[config.mk]
export PLATFORM = asap7
export DESIGN_NAME = udp_tx_arbiter
export DESIGN_NICKNAME = d
export VERILOG_FILES = /design/src/rtl/udp_tx_arbiter.sv
export SDC_FILE = /design/constraint.sdc
export NUM_CORES = 1
export LEC_CHECK = 0
export ABC_CLOCK_PERIOD_IN_PS = 480
export BUFFER_PORTS_ARGS = -buffer_cell BUFx2_ASAP7_75t_R
export CORE_AREA = 1 1 16 16.2
export CORNER = BC
export DETAILED_ROUTE_END_ITERATION = 8
export DIE_AREA = 0 0 17 17.2
export PLACE_DENSITY = 0.95
export SLEW_MARGIN = 20
export SYNTH_ARGS = -nofsm -noshare
export SYNTH_HDL_FRONTEND = slang
export SYNTH_SLANG_ARGS = --single-unit
[constraint.sdc]
# times in ps, capacitances in fF
create_clock -name clk -period 480 [get_ports clk]
set_input_delay 24 -clock clk [delete_from_list [all_inputs] [get_ports clk]]
set_output_delay 24 -clock clk [all_outputs]
set_load 1 [all_outputs]
[src/rtl/udp_tx_arbiter.sv]
`default_nettype none
// ----------------------------------------------------------------------------
// udp_tx_arbiter : round-robin sharing of one UDP TX engine by two channels
// Rev 1.0 - initial release
// ----------------------------------------------------------------------------
module udp_tx_arbiter #(
  parameter logic [15:0] IFG_CYCLES     = 16'd12,
  parameter logic [15:0] TIMEOUT_CYCLES = 16'd4000,
  parameter logic [15:0] MAX_BYTES      = 16'd1472
) (
  input  logic        clk,
  input  logic        rst_n,
  input  logic        i_ch0_req,
  input  logic [15:0] i_ch0_byte_num,
  input  logic [47:0] i_ch0_des_mac,
  input  logic [31:0] i_ch0_des_ip,
  input  logic [31:0] i_ch0_data,
  output logic        o_ch0_grant,
  output logic        o_ch0_rd_en,
  output logic        o_ch0_done,
  output logic        o_ch0_err,
  input  logic        i_ch1_req,
  input  logic [15:0] i_ch1_byte_num,
  input  logic [47:0] i_ch1_des_mac,
  input  logic [31:0] i_ch1_des_ip,
  input  logic [31:0] i_ch1_data,
  output logic        o_ch1_grant,
  output logic        o_ch1_rd_en,
  output logic        o_ch1_done,
  output logic        o_ch1_err,
  output logic        o_tx_start_en,
  output logic [15:0] o_tx_byte_num,
  output logic [47:0] o_des_mac,
  output logic [31:0] o_des_ip,
  output logic [31:0] o_tx_data,
  input  logic        i_tx_req,
  input  logic        i_tx_done,
  output logic        o_busy,
  output logic        o_timeout_err
);

  typedef enum logic [3:0] {
    S_IDLE  = 4'b0001,
    S_START = 4'b0010,
    S_WAIT  = 4'b0100,
    S_GAP   = 4'b1000
  } state_t;

  state_t      r_state, w_state_nxt;
  logic        r_owner, w_owner_nxt;
  logic        r_last, w_last_nxt;
  logic [15:0] r_cnt, w_cnt_nxt;
  logic [1:0]  r_grant, w_grant_nxt;
  logic [1:0]  r_done, w_done_nxt;
  logic [1:0]  r_err, w_err_nxt;
  logic        r_start, w_start_nxt;
  logic        r_tout, w_tout_nxt;
  logic [15:0] r_byte_num, w_byte_num_nxt;
  logic [47:0] r_des_mac, w_des_mac_nxt;
  logic [31:0] r_des_ip, w_des_ip_nxt;

  logic        w_any;
  logic        w_pick;
  logic        w_len_ok;
  logic [15:0] w_len;
  logic [47:0] w_mac;
  logic [31:0] w_ip;

  // On a tie the channel that was not served last wins.
  assign w_any    = i_ch0_req | i_ch1_req;
  assign w_pick   = (i_ch0_req & i_ch1_req) ? ~r_last : i_ch1_req;
  assign w_len    = w_pick ? i_ch1_byte_num : i_ch0_byte_num;
  assign w_mac    = w_pick ? i_ch1_des_mac  : i_ch0_des_mac;
  assign w_ip     = w_pick ? i_ch1_des_ip   : i_ch0_des_ip;
  assign w_len_ok = (w_len != 16'd0) && (w_len <= MAX_BYTES);

  always_comb begin
    w_state_nxt    = r_state;
    w_owner_nxt    = r_owner;
    w_last_nxt     = r_last;
    w_cnt_nxt      = r_cnt;
    w_grant_nxt    = r_grant;
    w_done_nxt     = 2'b00;
    w_err_nxt      = 2'b00;
    w_start_nxt    = r_start;
    w_tout_nxt     = r_tout;
    w_byte_num_nxt = r_byte_num;
    w_des_mac_nxt  = r_des_mac;
    w_des_ip_nxt   = r_des_ip;
    case (r_state)
      S_IDLE: begin
        if (w_any) begin
          w_owner_nxt = w_pick;
          w_last_nxt  = w_pick;
          w_cnt_nxt   = 16'd0;
          if (w_len_ok) begin
            w_byte_num_nxt = w_len;
            w_des_mac_nxt  = w_mac;
            w_des_ip_nxt   = w_ip;
            w_grant_nxt    = w_pick ? 2'b10 : 2'b01;
            w_start_nxt    = 1'b1;
            w_state_nxt    = S_START;
          end else begin
            w_err_nxt   = w_pick ? 2'b10 : 2'b01;
            w_state_nxt = S_GAP;
          end
        end
      end
      S_START: begin
        if (r_cnt == 16'd1) begin
          w_start_nxt = 1'b0;
          w_cnt_nxt   = 16'd0;
          w_state_nxt = S_WAIT;
        end else begin
          w_cnt_nxt = r_cnt + 16'd1;
        end
      end
      S_WAIT: begin
        // tx_done takes priority over a coincident timeout
        if (i_tx_done) begin
          w_done_nxt  = r_owner ? 2'b10 : 2'b01;
          w_tout_nxt  = 1'b0;
          w_grant_nxt = 2'b00;
          w_cnt_nxt   = 16'd0;
          w_state_nxt = S_GAP;
        end else if (r_cnt == TIMEOUT_CYCLES - 16'd1) begin
          w_err_nxt   = r_owner ? 2'b10 : 2'b01;
          w_tout_nxt  = 1'b1;
          w_grant_nxt = 2'b00;
          w_cnt_nxt   = 16'd0;
          w_state_nxt = S_GAP;
        end else begin
          w_cnt_nxt = r_cnt + 16'd1;
        end
      end
      S_GAP: begin
        if (r_cnt == IFG_CYCLES - 16'd1) begin
          w_cnt_nxt   = 16'd0;
          w_state_nxt = S_IDLE;
        end else begin
          w_cnt_nxt = r_cnt + 16'd1;
        end
      end
      default: begin
        w_state_nxt = S_IDLE;
        w_cnt_nxt   = 16'd0;
        w_grant_nxt = 2'b00;
        w_start_nxt = 1'b0;
      end
    endcase
  end

  always_ff @(posedge clk or negedge rst_n) begin
    if (!rst_n) begin
      r_state    <= S_IDLE;
      r_owner    <= 1'b0;
      r_last     <= 1'b1;
      r_cnt      <= 16'd0;
      r_grant    <= 2'b00;
      r_done     <= 2'b00;
      r_err      <= 2'b00;
      r_start    <= 1'b0;
      r_tout     <= 1'b0;
      r_byte_num <= 16'd0;
      r_des_mac  <= 48'd0;
      r_des_ip   <= 32'd0;
    end else begin
      r_state    <= w_state_nxt;
      r_owner    <= w_owner_nxt;
      r_last     <= w_last_nxt;
      r_cnt      <= w_cnt_nxt;
      r_grant    <= w_grant_nxt;
      r_done     <= w_done_nxt;
      r_err      <= w_err_nxt;
      r_start    <= w_start_nxt;
      r_tout     <= w_tout_nxt;
      r_byte_num <= w_byte_num_nxt;
      r_des_mac  <= w_des_mac_nxt;
      r_des_ip   <= w_des_ip_nxt;
    end
  end

  assign o_ch0_grant   = r_grant[0];
  assign o_ch1_grant   = r_grant[1];
  assign o_ch0_done    = r_done[0];
  assign o_ch1_done    = r_done[1];
  assign o_ch0_err     = r_err[0];
  assign o_ch1_err     = r_err[1];
  assign o_ch0_rd_en   = i_tx_req & ~r_owner & (r_state == S_WAIT);
  assign o_ch1_rd_en   = i_tx_req &  r_owner & (r_state == S_WAIT);
  assign o_tx_data     = ((r_state == S_START) || (r_state == S_WAIT)) ?
                         (r_owner ? i_ch1_data : i_ch0_data) : 32'd0;
  assign o_tx_start_en = r_start;
  assign o_tx_byte_num = r_byte_num;
  assign o_des_mac     = r_des_mac;
  assign o_des_ip      = r_des_ip;
  assign o_busy        = (r_state != S_IDLE);
  assign o_timeout_err = r_tout;

endmodule
`default_nettype wire

==> results of run 1 <==
==> flip-flops by register name (all words and copies together), names as in the netlist <==
signal / flops
o_des_mac: 48
o_des_ip: 32
o_tx_byte_num: 16
r_cnt: 16
r_state: 4
r_done: 2
r_err: 2
r_grant: 2
o_timeout_err: 1
o_tx_start_en: 1
r_last: 1
r_owner: 1
==> final cells by class <==
class,count,area share
well taps,112,0.0204
inverters,115,0.0317
multi-input cells,608,0.380
flip-flops and latches,126,0.299
repair buffers,438,0.202
tie cells,126,0.0345
clock buffers,24,0.0286
clock inverters,7,0.00383
==> per-layer routing <==
metal / vias up / share of wire / GRT usage
M2: 5532 / 0.28 / 0.293
M7: - / 0 / 0
M6: 0 / 0 / 0
M5: 0 / 0.10 / 0.0803
M3: 1180 / 0.46 / 0.266
M4: 328 / 0.16 / 0.0537
M1: 4016 / - / -
==> kinds of logic after synthesis <==
group	count (synthesis)	share of synthesized area
buf+inv	191	0.0922
xor+xnor	7	0.00939
simple gates	436	0.347
other cells	1	0.000366
flops	126	0.400
compound gates	165	0.152
==> Yosys cell counts, types with 5 or more instances <==
library cell  count  area, um2
NOR2x1           12       1.05
AND4x1           15       1.53
BUFx3             8      0.700
OAI21x1           9       1.05
AND5x1           90       10.5
AND2x2           84       7.35
DFFASRHQNx1     126       47.8
NAND2x1         190       16.6
AND3x1           17       1.49
INVx1           113       4.94
OR3x1            12       1.05
AO21x1           42       3.67
AOI21x1          98       11.4
OR4x1             7      0.714
BUFx2            63       4.59
OA211x2           5      0.583
==> worst reg2reg max path: stages, from the launching register on <==
cell	delay (ps)
DFFASRHQNx1	61
OA21x2	55
AND2x2	33
AO21x1	21
AOI21x1	19
BUFx3	63
AND5x1	109
AOI21x1	9
==> per-stage QoR <==
stage	worst slack, ps	area, um2
floorplan	235	125
global placement	139	153
detailed placement	134	153
CTS	93.3	159
global route	76.1	160
finish	85.2	160
==> path summary, 6_finish.rpt <==
kind	to	slack (ps)	cells past startpoint
worst max register to register	o_des_mac[4]$_DFFE_PN0P_	104	7
worst max-delay path	o_tx_data[30]	85	4
min in group clk	o_des_mac[44]$_DFFE_PN0P_	3	4
worst min register to register	o_des_ip[11]$_DFFE_PN0P_	39	1
max in group asynchronous	r_state[0]$_DFFE_PN1P_	366	3
worst min-delay path	o_des_ip[23]$_DFFE_PN0P_	-0.7	3
==> power by group <==
part	leakage (nW)	switching [mW]	internal, mW	total (mW)
clock network	4.74	0.170	0.271	0.440
logic	74.8	0.389	0.365	0.754
registers	15.3	0.144	0.593	0.736
total	94.8	0.702	1.23	1.93
==> repair_timing <==
| item | CTS | global route |
|---|---|---|
| endpoints found under the hold margin | 40 | 5 |
| hold buffers | 20 | 5 |
| setup buffers | 0 | 0 |
==> qor.csv, run 1 <==
stage;metric;value;unit
timing;clk_skew;3.57;ps
setup_path;Largest stage delay, worst path;114;ps
yosys;Mean Syn Cell Area;0.129;um2
yosys;Mapped Area;120;um2
drt;DRT Pass-1 Iters;4;
global_routing;gr usage total;0.139;
finish;ant diodes;0;
floorplan;die footprint;292;um2
finish;Layout Utilization;0.706;
clock_tree;worst skew pair latency;62;ps
global_routing;first-pass GRT wire length;5.25;mm
clock_tree;CTS root buf;BUFx4;
floorplan;Initial Util;0.529;
power_and_ir_drop;Power Dens Cells;12100;nW/um2
setup_path;CP max FO;37;
setup_path;CP max stage cell;DFFASRHQNx1;
yosys;Mapped Cells;926;
floorplan;Die Width;17;um
timing;fin crit share;0.823;
setup_path;buffers and inverters on the worst path;2;
finish;commonest non-fill, non-tap cells in the layout;426 x BUFx2, 190 x NAND2x1, 126 x DFFASRHQNx1, 126 x TIEHIx1, 113 x INVx1;
timing;pins over their slew limit;0;
setup_path;Worst Path Class, Setup;flop to primary output;
clock_tree;post_cts resized;0;
setup_path;crit path capture type;primary output;
placement;dpl cells;1500;
placement;Port Buffers;400;
drt;Routed Antenna Nets;0;
timing;WHS;-0.743;ps
timing;unrepaired setup endpoints after global routing;false;
setup_path;reg2reg start;r_last$_DFFE_PN1P_;
yosys;Distinct cells, synth;32;
timing;final hold viol count;2;
global_routing;vias in the first global route;10500;
floorplan;Top Ports;401;
drt;WL M2;960;um
job;max cap viols;0;
yosys;Post-synth top flop;DFFASRHQNx1;
clock_tree;Worst-path clk slew;13;ps
finish;Multi-input gate area;60.8;um2
power_and_ir_drop;maximum vdd drop;0.00442;V
floorplan;row count;56;
power_and_ir_drop;Static Leak;94.8;nW
timing;setup TNS;0;ps
timing;Setup-failing EPs final;0;
timing;minimum clock period;395;ps
finish;Area Growth Syn to Fin;33.6;%
drt;vias;11100;
global_routing;gr ovfl total;0;
yosys;register bit total from synthesis;126;
drt;DR WL/cell;2.20;um
status;failing checks;hold timing;
drt;# DRC;0;
timing;worst slew pin tran;238;ps
setup_path;crit-path leading delay family;buffers and inverters;
status;status;complete, but fails checks;
yosys;Synth async-reset ratio;1.00;
finish;share of cells above drive strength 1;0.400;
clock_tree;H-tree levels;4;
drt;1st-iter DRT viols;208;
timing;Slew HR;0.255;
yosys;Syn. warnings;1;
clock_tree;clock sinks;126;
placement;Final GP Congestion;0.604;
power_and_ir_drop;Power Total;1.93;mW
drt;Via density;7.11;
finish;Storage cell area;47.8;um2
clock_tree;CTS tree;built;
worst_hold_path;Hold Path Class;input port to async pin;
setup_path;arrival time at the worst endpoint;371;ps
drt;M4 Wirelength;546;um
clock_tree;total CTS buffers;17;
placement;hpwl dp;2.56;mm
setup_path;WP data required;456;ps
setup_path;crit start category;flop;
floorplan;die extent in y;17.2;um
global_routing;largest net degree at the start of global routing;98;
yosys;sequential share of the synthesized area;0.400;
finish;Final Non-Filler Cells;1556;
finish;Fill cells;1043;
drt;M3 wire length;1.58;mm
finish;commonest non-fill, non-tap cell in the layout;BUFx2;
finish;nets;1694;
floorplan;core region area;226;um2
timing;Max Clk Rate;2530;MHz
clock_tree;clk buf depth;2;
setup_path;crit-path cells;INVx1 -> AO21x1 -> AND2x2 -> BUFx2;
setup_path;CP startpoint;r_owner$_DFFE_PN0P_;
drt;final wirelength;3.43;mm
No activity file was read; power rests on OpenSTA's default activity.
==> run 2, diff against run 1 <==
- ABC_CLOCK_PERIOD_IN_PS: 480 -> 340
- CORE_AREA: 1 1 16 16.2 -> 1 1 17.4 17.6
- DIE_AREA: 0 0 17 17.2 -> 0 0 18.4 18.6
- PLACE_DENSITY: 0.95 -> 0.88
- clock period: 480 -> 340 ps (I/O delays scaled with it)
==> qor.csv, run 2 (synthesis results as in run 1) <==
stage;metric;value;unit;change
status;status;finished clean;;was complete, but fails checks
floorplan;core region area;269;um2;was 226 um2
finish;share of cells above drive strength 1;0.467;;was 0.400
drt;vias;11900;;was 11,100
setup_path;path depth of the worst reg2reg path;9;;was 7
power_and_ir_drop;Power Dens Cells;15800;nW/um2;was 12,100 nW/um2
setup_path;flop2flop setup slack;7;ps;was 104 ps
finish;Largest register FFs;48;;unchanged
setup_path;crit-path cells;OAI21x1 -> BUFx3 -> AO21x1 -> AND5x1 -> AOI22x1 -> BUFx3 -> AND5x1 -> BUFx2 -> AOI21x1;;was INVx1 -> AO21x1 -> AND2x2 -> BUFx2
setup_path;crit start category;flop;;unchanged
timing;pins over their slew limit;0;;unchanged
clock_tree;clock sinks;126;;unchanged
finish;Fill cells;1232;;was 1,043
power_and_ir_drop;clock power share;0.219;;was 0.228
setup_path;reg2reg start;r_last$_DFFE_PN1P_;;unchanged
placement;Port Buffers;400;;unchanged
setup_path;worst r2r dst;o_des_mac[7]$_DFFE_PN0P_;;was o_des_mac[4]$_DFFE_PN0P_
clock_tree;clk buf depth;2;;unchanged
clock_tree;total CTS buffers;17;;unchanged
drt;final wirelength;3.74;mm;was 3.43 mm
power_and_ir_drop;combinational share of power;0.411;;was 0.390
global_routing;gr ovfl total;0;;unchanged
drt;Via density;6.82;;was 7.11
drt;DRT Pass-1 Iters;4;;unchanged
timing;final hold viol count;0;;was 2
worst_hold_path;Hold Path Class;input port to flop;;was input port to async pin
setup_path;crit-path leading delay family;compound AO/OA/AOI/OAI gates;;was buffers and inverters
power_and_ir_drop;Flop pwr share;0.370;;was 0.381
timing;fin crit share;0.979;;
setup_path;arrival time at the worst endpoint;379;ps;was 371 ps
placement;hpwl dp;2.59;mm;was 2.56 mm
timing;minimum clock period;333;ps;
setup_path;buffers and inverters on the worst path;3;;was 2
setup_path;end point of the critical path;o_des_mac[7]$_DFFE_PN0P_;;was o_tx_data[30]
finish;Area Growth Syn to Fin;46.1;%;was 33.6%
clock_tree;worst skew pair latency;62;ps;about the same
setup_path;CP startpoint;r_last$_DFFE_PN1P_;;was r_owner$_DFFE_PN0P_
setup_path;CP max FO;60;;was 37
power_and_ir_drop;maximum vdd drop;0.00756;V;was 0.00442 V
global_routing;vias in the first global route;11500;;was 10,500
job;max cap viols;0;;unchanged
finish;ant diodes;0;;unchanged
timing;Max Clk Rate;3010;MHz;
power_and_ir_drop;Power Total;2.76;mW;was 1.93 mW
timing;setup TNS;0;ps;unchanged
finish;commonest non-fill, non-tap cells in the layout;595 x BUFx2, 190 x NAND2x1, 126 x DFFASRHQNx1, 126 x TIEHIx1, 113 x INVx1;;was 426 x BUFx2, 190 x NAND2x1, 126 x DFFASRHQNx1, 126 x TIEHIx1, 113 x INVx1
power_and_ir_drop;Psw;1.04;mW;was 0.702 mW
drt;Routed Antenna Nets;0;;unchanged
clock_tree;CTS tree;built;;unchanged
timing;Setup-failing EPs final;0;;unchanged
global_routing;largest net degree at the start of global routing;98;;unchanged
clock_tree;Worst-path clk slew;12;ps;was 13 ps
setup_path;CP max stage cell;DFFASRHQNx1;;unchanged
timing;Slew HR;0.348;;was 0.255
finish;nets;1877;;was 1,694
floorplan;Die Width;18.4;um;was 17 um
clock_tree;CTS root buf;BUFx4;;unchanged
drt;# DRC;0;;unchanged
setup_path;Worst Path Class, Setup;flop to flop;;was flop to primary output
setup_path;WP data required;386;ps;was 456 ps
floorplan;die footprint;342;um2;was 292 um2
setup_path;CP Depth;9;;was 4
global_routing;gr usage total;0.128;;was 0.139
drt;1st-iter DRT viols;276;;was 208
placement;Final GP Congestion;0.603;;was 0.604
setup_path;crit path capture type;flop;;was primary output
finish;commonest non-fill, non-tap cell in the layout;BUFx2;;unchanged
finish;post-layout instance area;175;um2;was 160 um2
power_and_ir_drop;Power Internal;1.72;mW;was 1.23 mW
timing;clk_skew;4.42;ps;was 3.57 ps
timing;worst slew pin tran;209;ps;was 238 ps
floorplan;Top Ports;401;;unchanged
power_and_ir_drop;Sw Share;0.377;;was 0.364
floorplan;row count;61;;was 56
setup_path;Largest stage delay, worst path;59;ps;was 114 ps
global_routing;first-pass GRT wire length;5.74;mm;was 5.25 mm
clock_tree;H-tree levels;4;;unchanged
timing;unrepaired setup endpoints after global routing;false;;unchanged
floorplan;die extent in y;18.6;um;was 17.2 um
drt;DR WL/cell;2.13;um;was 2.20 um
power_and_ir_drop;Static Leak;107;nW;was 94.8 nW
floorplan;Initial Util;0.444;;was 0.529
placement;placed inst area;154;um2;was 153 um2
## run 2: changes by cell type in the layout (fill, tap and decap cells not counted), sizes merged
| cell | before | now |
|---|---|---|
| BUF | 462 | 640 |
| CKINVDC | 0 | 3 |
| INV | 122 | 125 |
## run 2: worst min-delay path by stage
stage                   start                         to  cells after the start
global placement    i_tx_done  o_timeout_err$_DFFE_PN0P_                      2
CTS                 i_ch1_req         r_last$_DFFE_PN1P_                      5
floorplan               rst_n         r_last$_DFFE_PN1P_                      0
global route        i_ch1_req         r_last$_DFFE_PN1P_                      5
detailed placement  i_tx_done  o_timeout_err$_DFFE_PN0P_                      2
finish              i_ch1_req         r_last$_DFFE_PN1P_                      5
## run 2: final cells by class
class / count / area (um2) / area share
Tap cell: 122 / 3.56 / 0.0204
Sequential cell: 126 / 47.8 / 0.274
Tie cell: 126 / 5.51 / 0.0316
Clock inverter: 13 / 1.87 / 0.0107
Multi-Input combinational cell: 608 / 60.8 / 0.348
Timing Repair Buffer: 621 / 46.3 / 0.265
Inverter: 115 / 5.06 / 0.0290
Clock buffer: 19 / 3.78 / 0.0216
## run 2: per-layer routing
layer,up-vias,wire length [um],global-route usage
M5,2,351,0.0664
M6,2,0,0
M7,-,4,0.00132
M3,1180,1800,0.261
M4,311,488,0.0414
M2,6061,1090,0.263
M1,4383,-,-
## run 2: worst min-delay path: cells and delay by family
| kind | cells | cell delay [ps] |
|---|---|---|
| compound gates | 1 | 7 |
| buf+inv | 3 | 42 |
| simple gates | 1 | 10 |
## run 2: power groups by stage
stage	Combinational, mW	Sequential [mW]	Clock, mW
floorplan	0.717	0.997	0
global placement	1.05	1.02	0
detailed placement	1.07	1.03	0
CTS	1.11	1.02	0.609
global route	1.18	1.03	0.627
finish	1.13	1.02	0.605
## run 2: through the flow
stage	utilization	hold WS, ps	setup WS (ps)	cells
floorplan	-	-8.79	94.9	1051
global placement	0.571	31.5	39.3	1514
detailed placement	0.571	31.9	35.6	1514
CTS	0.645	0.770	21.1	1742
global route	0.648	2.92	10.1	1750
finish	0.648	3.24	7.23	1750
## run 2: timing repair
action	CTS	global route
hold buffers	196	0
hold endpoints to repair	158	0
setup endpoints to repair	0	39
resized for setup	0	1
setup buffers	0	8
==> run 3, diff against run 2 <==
- CELL_PAD_IN_SITES_DETAIL_PLACEMENT: unset -> 1
- CELL_PAD_IN_SITES_GLOBAL_PLACEMENT: unset -> 1
- CORE_AREA: 1 1 17.4 17.6 -> 1 1 19.9 20.1
- DIE_AREA: 0 0 18.4 18.6 -> 0 0 20.9 21.1
- PLACE_DENSITY: 0.88 -> 0.89
==> qor.csv, run 3 (synthesis results as in run 1) <==
stage;metric;value;unit;change
status;status;finished clean;;unchanged
floorplan;Die Width;20.9;um;was 18.4 um
drt;M4 Wirelength;462;um;was 488 um
timing;minimum clock period;336;ps;was 333 ps
drt;WL M2;1.39;mm;was 1.09 mm
setup_path;arrival time at the worst endpoint;396;ps;was 379 ps
drt;DRT Pass-1 Iters;4;;unchanged
worst_hold_path;Hold Path Class;input port to flop;;unchanged
clock_tree;clock sinks;126;;unchanged
power_and_ir_drop;maximum vdd drop;0.00466;V;was 0.00756 V
finish;Fill cells;2600;;was 1,232
clock_tree;post_cts resized;0;;unchanged
finish;nets;1891;;was 1,877
placement;Port Buffers;400;;unchanged
drt;DR WL/cell;2.49;um;was 2.13 um
floorplan;die extent in y;21.1;um;was 18.6 um
clock_tree;CTS root buf;BUFx4;;unchanged
floorplan;die footprint;441;um2;was 342 um2
finish;Layout Utilization;0.493;;was 0.648
finish;ant diodes;0;;unchanged
timing;clk_skew;4.48;ps;was 4.42 ps
finish;Storage cell area;47.8;um2;unchanged
setup_path;crit start category;flop;;unchanged
clock_tree;clk buf depth;2;;unchanged
drt;1st-iter DRT viols;164;;was 276
drt;vias;12300;;was 11,900
setup_path;WP data required;400;ps;was 386 ps
global_routing;largest net degree at the start of global routing;98;;unchanged
floorplan;core region area;356;um2;was 269 um2
timing;setup slack after layout;3.76;ps;was 7.23 ps
timing;worst slew pin tran;211;ps;was 209 ps
placement;pre-CTS setup slack;43.2;ps;was 35.6 ps
global_routing;gr usage total;0.119;;was 0.128
placement;hpwl dp;2.85;mm;was 2.59 mm
floorplan;Initial Util;0.336;;was 0.444
timing;pins over their slew limit;0;;unchanged
global_routing;vias in the first global route;12100;;was 11,500
clock_tree;H-tree levels;4;;unchanged
setup_path;CP max FO;88;;was 60
clock_tree;worst skew pair latency;63;ps;was 62 ps
power_and_ir_drop;Power Dens Cells;16200;nW/um2;was 15,800 nW/um2
drt;final wirelength;4.43;mm;was 3.74 mm
finish;Area Growth Syn to Fin;46.8;%;was 46.1%
finish;Largest register FFs;48;;unchanged
finish;commonest non-fill, non-tap cells in the layout;616 x BUFx2, 190 x NAND2x1, 126 x DFFASRHQNx1, 126 x TIEHIx1, 113 x INVx1;;was 595 x BUFx2, 190 x NAND2x1, 126 x DFFASRHQNx1, 126 x TIEHIx1, 113 x INVx1
finish;commonest non-fill, non-tap cell in the layout;BUFx2;;unchanged
floorplan;Top Ports;401;;unchanged
global_routing;gr ovfl total;0;;unchanged
timing;final hold viol count;0;;unchanged
timing;setup TNS;0;ps;unchanged
setup_path;crit path capture type;flop;;unchanged
timing;fin crit share;0.989;;was 0.979
timing;unrepaired setup endpoints after global routing;false;;unchanged
global_routing;first-pass GRT wire length;6.68;mm;was 5.74 mm
setup_path;Worst Path Class, Setup;flop to flop;;unchanged
placement;Final GP Congestion;0.574;;was 0.603
drt;Via density;6.89;;was 6.82
floorplan;row count;70;;was 61
timing;Setup-failing EPs final;0;;unchanged
timing;WHS;3.38;ps;was 3.24 ps
power_and_ir_drop;Static Leak;107;nW;about the same
job;max cap viols;0;;unchanged
finish;share of cells above drive strength 1;0.472;;was 0.467
clock_tree;total CTS buffers;17;;unchanged
finish;Multi-input gate area;60.8;um2;unchanged
drt;Routed Antenna Nets;0;;unchanged
timing;Max Clk Rate;2970;MHz;was 3010 MHz
drt;M3 wire length;2.23;mm;was 1.80 mm
clock_tree;CTS tree;built;;unchanged
clock_tree;Worst-path clk slew;13;ps;was 12 ps
drt;# DRC;0;;unchanged
timing;Slew HR;0.342;;was 0.348
run 3: changes by cell type in the layout (fill, tap and decap cells not counted), moves of 2 or more:
cell,before,now
BUFx2,595,616
BUFx3,20,11
BUFx6f,4,8
CKINVDCx5p33,3,0
BUFx12,1,3
run 3: path summary, 6_finish.rpt:
kind / start / cells past startpoint / slack, ps / end
max: r_last$_DFFE_PN1P_ / 9 / 4 / o_des_ip[30]$_DFFE_PN0P_
min: i_ch0_req / 5 / 3 / r_state[0]$_DFFE_PN1P_
max reg2reg: r_last$_DFFE_PN1P_ / 9 / 4 / o_des_ip[30]$_DFFE_PN0P_
min reg2reg: o_tx_byte_num[9]$_DFFE_PN0P_ / 1 / 39 / o_tx_byte_num[9]$_DFFE_PN0P_
max in group asynchronous: rst_n / 5 / 256 / o_des_mac[35]$_DFFE_PN0P_
min in group asynchronous: rst_n / 5 / 12 / o_des_mac[41]$_DFFE_PN0P_
run 3: final cells by class:
cell class,instances,area share
inverters,115,0.0288
repair buffers,635,0.268
clock buffers,22,0.0252
tie cells,126,0.0314
clock inverters,10,0.00507
multi-input cells,608,0.346
flip-flops and latches,126,0.272
well taps,140,0.0233
run 3: repair_timing:
item | in CTS | in global routing
setup endpoints to repair | 0 | 27
hold buffers | 216 | 1
setup buffers | 0 | 2
endpoints found under the hold margin | 151 | 1
run 3: routing by layer:
layer / vias to the layer above / share of wire / track usage
M7: - / 0 / 0
M6: 4 / 0 / 0
M4: 311 / 0.10 / 0.0379
M2: 6570 / 0.31 / 0.235
M1: 4411 / - / -
M3: 981 / 0.50 / 0.253
M5: 4 / 0.078 / 0.0580
run 3: critical path: stages (launching register included):
cell	delay, ps
DFFASRHQNx1	61
OA21x2	31
OR4x1	33
AND5x1	20
AOI22x1	22
BUFx6f	30
AND5x1	46
BUFx2	16
AOI21x1	6
BUFx2	18
run 3: report_power, final:
group          switching [mW]  internal (mW)  total [mW]  leakage, nW
Combinational           0.614          0.557        1.17         86.8
Sequential              0.185          0.836        1.02         15.3
Clock                   0.263          0.381       0.644         4.87
run 3: per-stage QoR:
stage,area [um2],cells,power (mW)
floorplan,125,1051,1.71
detailed placement,154,1531,2.11
global placement,154,1531,2.09
CTS,175,1779,2.81
finish,176,1782,2.84
global route,176,1782,2.92
